## src/rtl/piso_tx_if.sv

```systemverilog
// piso_tx_if: parallel word handshake plus serial output bundle for piso_tx.
interface piso_tx_if #(
  parameter int unsigned WIDTH = 4
);
  logic [WIDTH-1:0] din;
  logic             din_valid;
  logic             din_ready;
  logic             sout;
  logic             sout_valid;
  logic             done;
  logic             busy;

  modport master (
    output din, din_valid,
    input  din_ready, sout, sout_valid, done, busy
  );

  modport slave (
    input  din, din_valid,
    output din_ready, sout, sout_valid, done, busy
  );
endinterface

```

## src/rtl/piso_tx.sv

```systemverilog
// piso_tx: WIDTH-bit parallel-in/serial-out transmitter, one bit per clock, gapless streaming.
// Define PISO_TX_PARITY_EN to append an even-parity bit after the data bits.
module piso_tx #(
  parameter int unsigned WIDTH     = 4,
  parameter bit          MSB_FIRST = 1'b1
) (
  input  logic     clk,
  input  logic     rst,
  piso_tx_if.slave bus
);
  localparam int unsigned CW = $clog2(WIDTH + 1);
`ifdef PISO_TX_PARITY_EN
  localparam int unsigned FRAME = WIDTH + 1;
`else
  localparam int unsigned FRAME = WIDTH;
`endif

  typedef enum logic {IDLE, SHIFT} state_t;

  state_t           state, state_n;
  logic [WIDTH-1:0] shreg, shreg_n;
  logic [CW-1:0]    count, count_n;
  logic             last;
  logic             accept;
  logic             data_bit;
`ifdef PISO_TX_PARITY_EN
  logic             par, par_n;
`endif

  assign last          = (count == '0);
  assign bus.din_ready = !rst && ((state == IDLE) || ((state == SHIFT) && last));
  assign accept        = bus.din_valid && bus.din_ready;
  assign data_bit      = MSB_FIRST ? shreg[WIDTH-1] : shreg[0];

  assign bus.busy       = (state == SHIFT);
  assign bus.sout_valid = (state == SHIFT);
  assign bus.done       = (state == SHIFT) && last;
`ifdef PISO_TX_PARITY_EN
  // Parity bit goes out on the final count, after all data bits have left the register.
  assign bus.sout = (state == SHIFT) && (last ? par : data_bit);
`else
  assign bus.sout = (state == SHIFT) && data_bit;
`endif

  // Next-state: load on accept (also on the last-bit cycle for gapless reload), else shift.
  always_comb begin
    state_n = state;
    shreg_n = shreg;
    count_n = count;
`ifdef PISO_TX_PARITY_EN
    par_n   = par;
`endif
    if (accept) begin
      state_n = SHIFT;
      shreg_n = bus.din;
      count_n = CW'(FRAME - 1);
`ifdef PISO_TX_PARITY_EN
      par_n   = ^bus.din;
`endif
    end else if (state == SHIFT) begin
      if (MSB_FIRST) shreg_n = {shreg[WIDTH-2:0], 1'b0};
      else           shreg_n = {1'b0, shreg[WIDTH-1:1]};
      if (last) state_n = IDLE;
      else      count_n = count - CW'(1);
    end
  end

  always_ff @(posedge clk) begin
    if (rst) begin
      state <= IDLE;
      shreg <= '0;
      count <= '0;
`ifdef PISO_TX_PARITY_EN
      par   <= 1'b0;
`endif
    end else begin
      state <= state_n;
      shreg <= shreg_n;
      count <= count_n;
`ifdef PISO_TX_PARITY_EN
      par   <= par_n;
`endif
    end
  end
endmodule

```

## src/flat_wrapper.sv

```systemverilog
// flat-port wrapper written by rule: the top's interface ports become plain ports
module piso_tx_flat 
#(
  parameter int unsigned WIDTH     = 4,
  parameter bit          MSB_FIRST = 1'b1
)
  (clk, rst, bus_din, bus_din_valid, bus_din_ready, bus_sout, bus_sout_valid, bus_done, bus_busy);
  piso_tx_if #(.WIDTH(WIDTH)) bus_i ();
  input  logic clk;
  input  logic rst;
  input wire logic [$bits(bus_i.din)-1:0] bus_din;
  input wire logic [$bits(bus_i.din_valid)-1:0] bus_din_valid;
  output wire logic [$bits(bus_i.din_ready)-1:0] bus_din_ready;
  output wire logic [$bits(bus_i.sout)-1:0] bus_sout;
  output wire logic [$bits(bus_i.sout_valid)-1:0] bus_sout_valid;
  output wire logic [$bits(bus_i.done)-1:0] bus_done;
  output wire logic [$bits(bus_i.busy)-1:0] bus_busy;
  assign bus_i.din = bus_din;
  assign bus_i.din_valid = bus_din_valid;
  assign bus_din_ready = bus_i.din_ready;
  assign bus_sout = bus_i.sout;
  assign bus_sout_valid = bus_i.sout_valid;
  assign bus_done = bus_i.done;
  assign bus_busy = bus_i.busy;
  piso_tx #(.WIDTH(WIDTH), .MSB_FIRST(MSB_FIRST)) u_core (.clk(clk), .rst(rst), .bus(bus_i));
endmodule
```

## config.mk

```make
export PLATFORM = asap7
export DESIGN_NAME = piso_tx_flat
export DESIGN_NICKNAME = d
export VERILOG_FILES = /design/src/rtl/piso_tx_if.sv /design/src/rtl/piso_tx.sv /design/src/flat_wrapper.sv
export SDC_FILE = /design/constraint.sdc
export NUM_CORES = 1
export LEC_CHECK = 0
export ABC_AREA = 1
export ABC_CLOCK_PERIOD_IN_PS = 400
export BUFFER_PORTS_ARGS = -buffer_cell BUFx2_ASAP7_75t_R
export CELL_PAD_IN_SITES_DETAIL_PLACEMENT = 2
export CELL_PAD_IN_SITES_GLOBAL_PLACEMENT = 2
export CORE_MARGIN = 1
export CORE_UTILIZATION = 36
export CORNER = TC
export DETAILED_ROUTE_END_ITERATION = 12
export PLACE_DENSITY_LB_ADDON = 0.1
export SYNTH_ARGS = -nofsm -noshare
export SYNTH_HDL_FRONTEND = slang
export SYNTH_SLANG_ARGS = --single-unit
```

## constraint.sdc

```tcl
# times in ps, capacitances in fF
create_clock -name clk -period 400 [get_ports clk]
set_input_delay 40 -clock clk [delete_from_list [all_inputs] [get_ports clk]]
set_output_delay 40 -clock clk [all_outputs]
set_load 0.5 [all_outputs]
```

* Yosys cells after proc, flatten, opt, wreduce, memory -nomap -nowiden *
Index checks and enable logic that the tools add are counted.

operators by class
  $add $sub $neg = 1
  multiply operators = 0
  div/mod/pow operators = 0
  order comparisons = 0
  eq/ne operators = 1
  shift operators = 0
  muxes and demuxes = 8
  bitwise gates (word level) = 2
  reductions and logical operators = 11

operators with widths
  kind                   count
  $mux W4                2
  $mux W2                3
  $logic_and A1 B1 Y1    4
  $reduce_and A2 Y1      2
  $logic_not A3 Y1       1
  $mux W1                3
  $sub A3 B1 Y3 const B  1
  $ne A2 B2 Y1 const B   1
  $not A1 Y1             2
  $reduce_bool A2 Y1     1
  $reduce_or A2 Y1       1
  $logic_not A1 Y1       1
  $logic_or A1 B1 Y1     1

word-level totals
  register bits = 8
  latch bits = 0
  bits in writable memories = 0
  ROM bits = 0
  bits of input ports = 7
  output and inout bits = 5
  word-level logic and storage cells = 27
  memories kept = 0

* Depth between registers and ports, before layout *
Gate-level depths: netlist of run 1.

  depth after elaboration = 7
  gate-level depth with buffers = 7
  mapped depth without buffers = 6

* Worst setup path after synthesis of run 1 *
Ideal clock, no wire load.

  path type = reg2reg
  start point = register u_core.count[0]
  end point = register u_core.shreg[0]
  setup time = 20.7 ps
  data arrival time = 178.5 ps
  setup slack = 200.9 ps
  stages on the path, launching flop included = 8
  path buffers = 1
  clock period less this slack = 199.1 ps
  path through = DFFHQNx1 > BUFx6f > NAND2x1 > OAI21x1 > NAND2x1 > NOR2x1 > NAND2x1 > AOI21x1

between the ends
  cells in the longest elaborated chain, start to end = 6

RTL lines
  item                                           RTL line       text
  from (decl)                                    piso_tx.sv:22  logic [CW-1:0] count, count_n;
  from (signal assigned)                         piso_tx.sv:79  count <= count_n;
  $logic_not A3 Y1 (*)                           piso_tx.sv:30  assign last = (count == '0);
  $logic_and A1 B1 Y1 (*)                        piso_tx.sv:31  assign bus.din_ready = !rst && ((state == IDLE) || ((state == SHIFT) && last));
  $logic_or A1 B1 Y1 (*)                         piso_tx.sv:31
  $logic_and A1 B1 Y1 (*)                        piso_tx.sv:31
  $logic_and A1 B1 Y1 (*)                        piso_tx.sv:32  assign accept = bus.din_valid && bus.din_ready;
  $mux W4 or $reduce_bool A2 Y1 (tied branches)  n/a
  to (signal assigned)                           piso_tx.sv:78  shreg <= shreg_n;
  to (decl)                                      piso_tx.sv:21  logic [WIDTH-1:0] shreg, shreg_n;

Every way passes the cells marked *; elsewhere a longest branch is shown, timed or not.
A chain may end at the register's enable or synchronous reset.

* Final worst setup path of run 1 *
  start point = register u_core.state, in the netlist u_core.bus.busy
  end point = output bus_din_ready

between the ends
  cells in the longest elaborated chain, start to end = 3

RTL lines
  item                                               RTL line            text
  from (decl)                                        piso_tx.sv:20       state_t state, state_n;
  from (signal assigned)                             piso_tx.sv:77       state <= state_n;
  $logic_and A1 B1 Y1 or $not A1 Y1 (tied branches)  piso_tx.sv:31
  $logic_or A1 B1 Y1 (*)                             piso_tx.sv:31
  $logic_and A1 B1 Y1 (*)                            piso_tx.sv:31
  to (decl)                                          flat_wrapper.sv:13  output wire logic [$bits(bus_i.din_ready)-1:0] bus_din_ready;

Marks and branches as above.

==> flow_summary.ini, run 1 <==
[run_status]
run_status = finished clean

[drt]
drt-pass1-iter-count = 1
wirelength_um = 131
drtAntennaViolNets = 0
vias = 497
wire_per_inst_um = 1.26
drc = 0
vias_per_cell = 4.78
drtIter0Drc = 0

[final_layout]
antenna_cells = 0
filler_cell_count = 137
area_growth_pct = 17.2
drive_above_1_share_pct = 26.4
fin_util_pct = 46.0
multi_input_area_um2 = 4.26
fin_area_um2 = 9.13
seqCellArea_um2 = 2.33
final_nets = 81
final_cells = 104

[timing]
tightest_slew_ps = 86.6
fin_crit_sh_pct = 63.3
finClkSkew_ps = 2.02
hold-worst-slack_ps = 25.6
finalHoldViolCount = 0
fmax_ghz = 3.95
setup_tns_ps = 0
rsz0062_at_grt = no
worst_slack_ps = 147
setup_viol = 0
drv_slew = 0
period_needed_ps = 253
timing.slew.headroom_pct = 72.9

[place]
portBuffers = 11
dpl_cell_area_um2 = 8.91
post-place-cells = 101
gp_congestion = 0.476
dp_hpwl_um = 115
pre_cts_ws_ps = 173

[setup_path]
cp_cell_sequence = INVx8 > AOI21x1 > BUFx2
cp_slowest_stage_delay_ps = 87
critPathBufInv = 2
slowest_stage = DFFHQNx1
startpoint_type = flip-flop
cp_data_arrival_time_ps = 213
cp_top_family = flip-flops
worstSetupEndpointType = output port
required_ps = 360
worstPathMaxFanout = 9
critPathKind = flip-flop to output port

[cts]
numCtsBuffers = 3
clk_latency_ps = 37
ctsHoldBuffers = 0
cts_buffer_depth = 2
clock-sinks = 8
post-cts-setup-buffers = 0
clock-root-buffer = BUFx2
post_cts_resized = 0
htree_levels = 1
clkTransAtPathRegs_ps = 15
cts_tree = built

[pwr]
power_density_nw_per_um2 = 6450
fin_total_pwr_uw = 58.9
ir_drop_uv = 2050
power_leakage_nw = 6.56

[global_route]
grt_pass1_wl_um = 233
grt-ovfl-total = 0
grt_pass1_vias = 551
grt_use_total_pct = 4.51
grt_max_degree = 10

[synthesis]
yosys_register_bits = 8
synth_cell_types = 16
netlist.area_leader.share_pct = 30.0
ys_top_cells_by_area = DFFHQNx1 (30%), NAND2x1 (15%), AOI21x1 (10%)
syn_inst = 63
synth.avg_cell_area_um2 = 0.124
syn-num-nets = 70
yosys_warnings = 1
netlist_area_um2 = 7.79
synth_area_leader_cell = DFFHQNx1
synth-seq-area-share_pct = 30.0

[floorplanning]
coreArea_um2 = 19.8
rows = 16
die_height_um = 6.65
start_util_pct = 39.3
io_pins = 12
die_w_um = 6.65
die_area_um2 = 44.2

[min_path]
hold_class = primary input to flip-flop

[job]
maxCapViolations = 0
## worst register-to-register path: cells and delay by family (launching register included)
kind               cells  stage delay [ps]
DFF                    1               78
AOI/OAI and AO/OA      2               33
and+or+nand+nor        4              113
## cells in the mapped netlist
cell,n
BUFx8,1
NAND2x1,13
NOR2x1,4
BUFx6f,2
AND2x2,1
INVx1,10
DFFHQNx1,8
OAI21x1,6
NAND3x2,1
BUFx2,2
AOI21x1,7
NAND3x1,3
OA211x2,1
AO21x1,2
INVx8,1
OA21x2,1
## worst paths after layout
| path | cells after the start | startpoint | slack (ps) | end |
|---|---|---|---|---|
| max reg2reg | 6 | u_core.count[0] | 170 | u_core.shreg[0] |
| max | 3 | u_core.bus.busy | 147 | bus_din_ready |
| min reg2reg | 3 | u_core.shreg[1] | 73 | u_core.shreg[1] |
| min | 2 | rst | 26 | u_core.shreg[2] |
## cells by family after synthesis
family	share of synthesized area [%]
and+or+nand+nor	30.1
buffers and inverters	15.4
AOI/OAI and AO/OA	24.5
DFF	30.0
## sequential cells by signal, summed over array words and instances (netlist names)
register and cells:
u_core.bus.busy 1, u_core.count 3, u_core.shreg 4
## per-layer routing
metal	routed length (um)	share of wire (%)	GRT usage [%]	vias to the layer above
M1	-	-	-	212
M5	10	7.6	3.38	0
M7	0	0	0	-
M6	0	0	0	0
M3	65	50	9.58	18
M2	47	36	7.15	256
M4	8	6.1	2.04	11
## power by group
group | switching (mW) | internal, mW | total (mW)
combinational | 0.00904 | 0.00607 | 0.0151
clock | 0.00764 | 0.00766 | 0.0153
sequential | 0.00248 | 0.0260 | 0.0285
total | 0.0192 | 0.0397 | 0.0589
## area by class of cell
type | count | area share [%]
multi-input combinational | 39 | 46.6
sequential | 8 | 25.6
tap | 32 | 10.2
timing repair buffer | 11 | 8.79
inverter | 11 | 6.39
clock buffer | 3 | 2.40
## layout by cell type, fill, tap and decap left out
master     n
BUFx2     14
NAND2x1   13
INVx1     10
DFFHQNx1   8
AOI21x1    7
OAI21x1    6
NOR2x1     4
NAND3x1    3
AO21x1     2
INVx8      1
NAND3x2    1
OA21x2     1
OA211x2    1
AND2x2     1
Note: power is estimated with default switching activity, not from simulation.
==> run 2, diff against run 1 <==
--- a/config.mk
+++ b/config.mk
@@ -6,12 +6,12 @@
 export NUM_CORES = 1
 export LEC_CHECK = 0
 export ABC_AREA = 1
-export ABC_CLOCK_PERIOD_IN_PS = 400
+export ABC_CLOCK_PERIOD_IN_PS = 270
 export BUFFER_PORTS_ARGS = -buffer_cell BUFx2_ASAP7_75t_R
 export CELL_PAD_IN_SITES_DETAIL_PLACEMENT = 2
 export CELL_PAD_IN_SITES_GLOBAL_PLACEMENT = 2
 export CORE_MARGIN = 1
-export CORE_UTILIZATION = 36
+export CORE_UTILIZATION = 33
 export CORNER = TC
 export DETAILED_ROUTE_END_ITERATION = 12
 export PLACE_DENSITY_LB_ADDON = 0.1
==> constraint.sdc (replaced) <==
# times in ps, capacitances in fF
create_clock -name clk -period 270 [get_ports clk]
set_input_delay 27 -clock clk [delete_from_list [all_inputs] [get_ports clk]]
set_output_delay 27 -clock clk [all_outputs]
set_load 0.5 [all_outputs]
==> run 2 against run 1 <==
  * Register-to-register slack got worse by 130 ps
  * Setup slack got worse by 120 ps
  * Combinational power increased by 48%
  * Sequential power increased by 48%
  * Design area increased by 0.64%
  * Utilization decreased by 4.4 points
  * Non-clock buffer count unchanged
  * Critical path type unchanged
  * Critical endpoint unchanged
  * Largest cell class unchanged
==> flow_summary.ini, run 2 (synthesis results as in run 1) <==
[run_status]
run_status = finished clean

[cts]
post-cts-setup-buffers = 0
cts_tree = built
post_cts_resized = 0
clock-root-buffer = BUFx2
clk_latency_ps = 38
cts_buffer_depth = 2
ctsHoldBuffers = 0
clkTransAtPathRegs_ps = 16
clock-sinks = 8
numCtsBuffers = 3
htree_levels = 1

[timing]
timing.slew.headroom_pct = 73.0
rsz0062_at_grt = no
worst_slack_ps = 30.3
hold-worst-slack_ps = 12.1
tightest_slew_ps = 86.3
fmax_ghz = 4.17
setup_viol = 0
fin_crit_sh_pct = 88.8
finClkSkew_ps = 1.85
finalHoldViolCount = 0
drv_slew = 0
period_needed_ps = 240
setup_tns_ps = 0

[setup_path]
cp_top_family = flip-flops
critPathBufInv = 2
required_ps = 243
cp_data_arrival_time_ps = 213
cp_cell_sequence = INVx8 > AOI21x1 > BUFx2
slowest_stage = DFFHQNx1
critPathKind = flip-flop to output port
startpoint_type = flip-flop
cp_slowest_stage_delay_ps = 87
worstPathMaxFanout = 9
worstSetupEndpointType = output port

[drt]
drtAntennaViolNets = 0
vias = 500
wirelength_um = 138
drtIter0Drc = 4
vias_per_cell = 4.72
drt-pass1-iter-count = 2
drc = 0
wire_per_inst_um = 1.30

[pwr]
power_leakage_nw = 6.56
power_density_nw_per_um2 = 9600
ir_drop_uv = 2300

[floorplanning]
io_pins = 12
coreArea_um2 = 22.1
die_height_um = 6.86
start_util_pct = 35.3
die_area_um2 = 47.0
die_w_um = 6.86
rows = 17

[place]
dp_hpwl_um = 118
portBuffers = 11
pre_cts_ws_ps = 38.6
gp_congestion = 0.478

[final_layout]
antenna_cells = 0
area_growth_pct = 18.0
largest_reg_flops = 4
final_nets = 81
drive_above_1_share_pct = 26.4
most-common-layout-cells = BUFx2 (14), NAND2x1 (13), INVx1 (10)
final_common_cell = BUFx2
top_register = u_core.shreg

[global_route]
grt-ovfl-total = 0
grt_max_degree = 10
grt_pass1_wl_um = 249
grt_use_total_pct = 4.34
grt_pass1_vias = 554

[job]
maxCapViolations = 0

[min_path]
hold_class = primary input to flip-flop
[run 2: cell counts in the layout (fill, tap and decap cells not counted)]
No cell type changed its count.
[run 2: through the flow]
step / total power, mW / util, % / instance area (um2) / std cells
floorplan: 0.0640 / - / 7.79 / 63
global route: 0.0921 / 41.6 / 9.19 / 106
finish: 0.0882 / 41.6 / 9.19 / 106
detailed placement: 0.0662 / 40.6 / 8.97 / 103
CTS: 0.0894 / 41.6 / 9.19 / 106
global placement: 0.0660 / 40.6 / 8.97 / 103
[run 2: area by class of cell]
cell class | count | area, um2
Multi-Input combinational cell | 39 | 4.26
Sequential cell | 8 | 2.33
Timing Repair Buffer | 11 | 0.802
Fill cell | 140 | 12.9
Tap cell | 34 | 0.991
Clock buffer | 3 | 0.219
Inverter | 11 | 0.583
[run 2: per-layer routing]
layer | vias to the layer above | share of wire [%] | track usage (%) | wire length, um
M7 | - | 0 | 0 | 0
M3 | 18 | 47 | 7.92 | 65
M1 | 212 | - | - | -
M6 | 0 | 0 | 0 | 0
M5 | 0 | 4.3 | 2.89 | 6
M4 | 11 | 6.5 | 2.32 | 9
M2 | 259 | 41 | 8.30 | 57
[run 2: power by group]
part           internal, mW  switching, mW
Clock                0.0114         0.0122
Combinational       0.00900         0.0133
Sequential           0.0385        0.00375
[run 2: path summary, 6_finish.rpt]
kind / start / slack, ps / depth (start not counted) / endpoint
setup / recovery: u_core.bus.busy / 30 / 3 / bus_din_ready
hold / removal: rst / 12 / 2 / u_core.shreg[2]
setup reg to reg: u_core.count[0] / 37 / 6 / u_core.shreg[0]
hold reg to reg: u_core.shreg[0] / 72 / 3 / u_core.shreg[0]
==> run 3, diff against run 2 <==
--- a/config.mk
+++ b/config.mk
@@ -8,10 +8,11 @@
 export ABC_AREA = 1
 export ABC_CLOCK_PERIOD_IN_PS = 270
 export BUFFER_PORTS_ARGS = -buffer_cell BUFx2_ASAP7_75t_R
-export CELL_PAD_IN_SITES_DETAIL_PLACEMENT = 2
-export CELL_PAD_IN_SITES_GLOBAL_PLACEMENT = 2
+export CAP_MARGIN = 30
+export CELL_PAD_IN_SITES_DETAIL_PLACEMENT = 1
+export CELL_PAD_IN_SITES_GLOBAL_PLACEMENT = 1
 export CORE_MARGIN = 1
-export CORE_UTILIZATION = 33
+export CORE_UTILIZATION = 40
 export CORNER = TC
 export DETAILED_ROUTE_END_ITERATION = 12
 export PLACE_DENSITY_LB_ADDON = 0.1
==> run 3 against run 2 <==
  * Sequential power about the same
  * Critical endpoint unchanged
  * Register-to-register slack is essentially flat
  * Combinational power hardly changed
  * Clock skew is 1.3 ps higher
  * Total power up 0.12%
  * Largest cell class unchanged
==> flow_summary.ini, run 3 (synthesis results as in run 1) <==
[run_status]
run_status = finished clean

[setup_path]
critPathKind = flip-flop to output port
required_ps = 243
rrSetupSlack_ps = 35
startpoint_type = flip-flop
slowest_stage = DFFHQNx1
cp_slowest_stage_delay_ps = 88
cp_cell_sequence = INVx8 > AOI21x1 > BUFx2
reg2reg_to = u_core.shreg[0]
cp_top_family = flip-flops
cp_data_arrival_time_ps = 215
r2r_start = u_core.count[0]
worstSetupEndpointType = output port
critPathBufInv = 2
worstPathMaxFanout = 9
rr_worst_depth = 6

[cts]
cts_buffer_depth = 2
post_cts_resized = 0
clock-sinks = 8
clk_latency_ps = 38
post-cts-setup-buffers = 0
clock-root-buffer = BUFx2
htree_levels = 1
ctsHoldBuffers = 0
clkTransAtPathRegs_ps = 18
cts_tree = built
numCtsBuffers = 3

[global_route]
grt-ovfl-total = 0
grt_pass1_wl_um = 231
grt_pass1_vias = 524
grt_max_degree = 10
grt_use_total_pct = 4.71

[timing]
finalHoldViolCount = 0
timing.slew.headroom_pct = 73.0
fmax_ghz = 4.14
setup_viol = 0
period_needed_ps = 242
finClkSkew_ps = 3.10
fin_crit_sh_pct = 89.4
tightest_slew_ps = 86.5
drv_slew = 0
setup_tns_ps = 0
rsz0062_at_grt = no

[final_layout]
antenna_cells = 0
fin_util_pct = 48.3
fin_area_um2 = 9.13
drive_above_1_share_pct = 26.4
top_register = u_core.shreg
final_nets = 81
most-common-layout-cells = BUFx2 (14), NAND2x1 (13), INVx1 (10)
final_common_cell = BUFx2
area_growth_pct = 17.2
largest_reg_flops = 4

[floorplanning]
start_util_pct = 41.2
coreArea_um2 = 18.9
die_w_um = 6.41
io_pins = 12
rows = 16
die_area_um2 = 41.1
die_height_um = 6.41

[pwr]
ir_drop_uv = 3030
swShare_pct = 33.3
p_clk_share_pct = 26.9
seqPwrFrac_pct = 47.7
p_int_uw = 58.8
comb_power_share_pct = 25.3
power_density_nw_per_um2 = 9670
switching_power_uw = 29.4
power_leakage_nw = 6.56
fin_total_pwr_uw = 88.3

[drt]
wirelength_um = 132
drtIter0Drc = 3
drt-pass1-iter-count = 2
wl_m3_um = 68
wire_per_inst_um = 1.27
wl_m2_um = 50
vias_per_cell = 4.76
drc = 0
vias = 495
dr_wl_m4_um = 9
drtAntennaViolNets = 0

[place]
portBuffers = 11
dpl_cell_area_um2 = 8.91
gp_congestion = 0.472
dp_hpwl_um = 112

[min_path]
hold_end = u_core.shreg[1]
hold_start = rst
worstHoldPathCells = 2
hold_class = primary input to flip-flop

[job]
maxCapViolations = 0
-- run 3: cell counts in the layout (fill, tap and decap cells not counted) --
Identical to the previous run, type by type.
-- run 3: worst reg2reg max path, stage delays in order, from the launching register on --
cell	delay, ps
DFFHQNx1	79
NAND2x1	40
OAI21x1	22
NAND2x1	34
NOR2x1	24
NAND2x1	17
AOI21x1	11
-- run 3: area by class of cell --
| cell class | count | area [um2] |
|---|---|---|
| Fill cell | 141 | 9.77 |
| Multi-Input combinational cell | 39 | 4.26 |
| Sequential cell | 8 | 2.33 |
| Tap cell | 32 | 0.933 |
| Timing Repair Buffer | 11 | 0.802 |
| Inverter | 11 | 0.583 |
| Clock buffer | 3 | 0.219 |
-- run 3: worst max-delay path by stage --
stage	from	slack, ps	cells after the start	endpoint
after global placement	u_core.count[0]	39	6	u_core.shreg[0]
after detailed placement	u_core.count[0]	40	6	u_core.shreg[0]
after CTS	u_core.bus.busy	27	3	bus_din_ready
final	u_core.bus.busy	28	3	bus_din_ready
after global routing	u_core.bus.busy	20	3	bus_din_ready
after floorplan	u_core.count[0]	71	7	u_core.shreg[0]
-- run 3: power by group through the flow --
stage / clock [mW] / sequential, mW / combinational (mW)
after global routing: 0.0264 / 0.0422 / 0.0238
after floorplan: 0 / 0.0412 / 0.0228
after detailed placement: 0 / 0.0433 / 0.0226
after CTS: 0.0244 / 0.0422 / 0.0227
after global placement: 0 / 0.0433 / 0.0226
final: 0.0238 / 0.0421 / 0.0224
-- run 3: stage by stage --
| step | worst slack [ps] | hold slack (ps) | std cells |
|---|---|---|---|
| 6_report | 28.5 | 11.3 | 104 |
| 5_1_grt | 20.1 | 11.8 | 104 |
| 4_1_cts | 27.0 | 11.4 | 104 |
| 3_5_place_dp | 39.9 | 55.1 | 101 |
| 3_3_place_gp | 39.5 | 54.9 | 101 |
| 2_1_floorplan | 70.9 | 36.5 | 63 |
-- run 3: metal layers --
metal  vias to the layer above  share of wire [%]  GRT usage (%)
M7                           -                  0              0
M6                           0                  0              0
M5                           0                2.3           2.48
M4                           7                6.8           2.42
M3                          16                 52           9.41
M2                         260                 38           8.76
M1                         212                  -              -
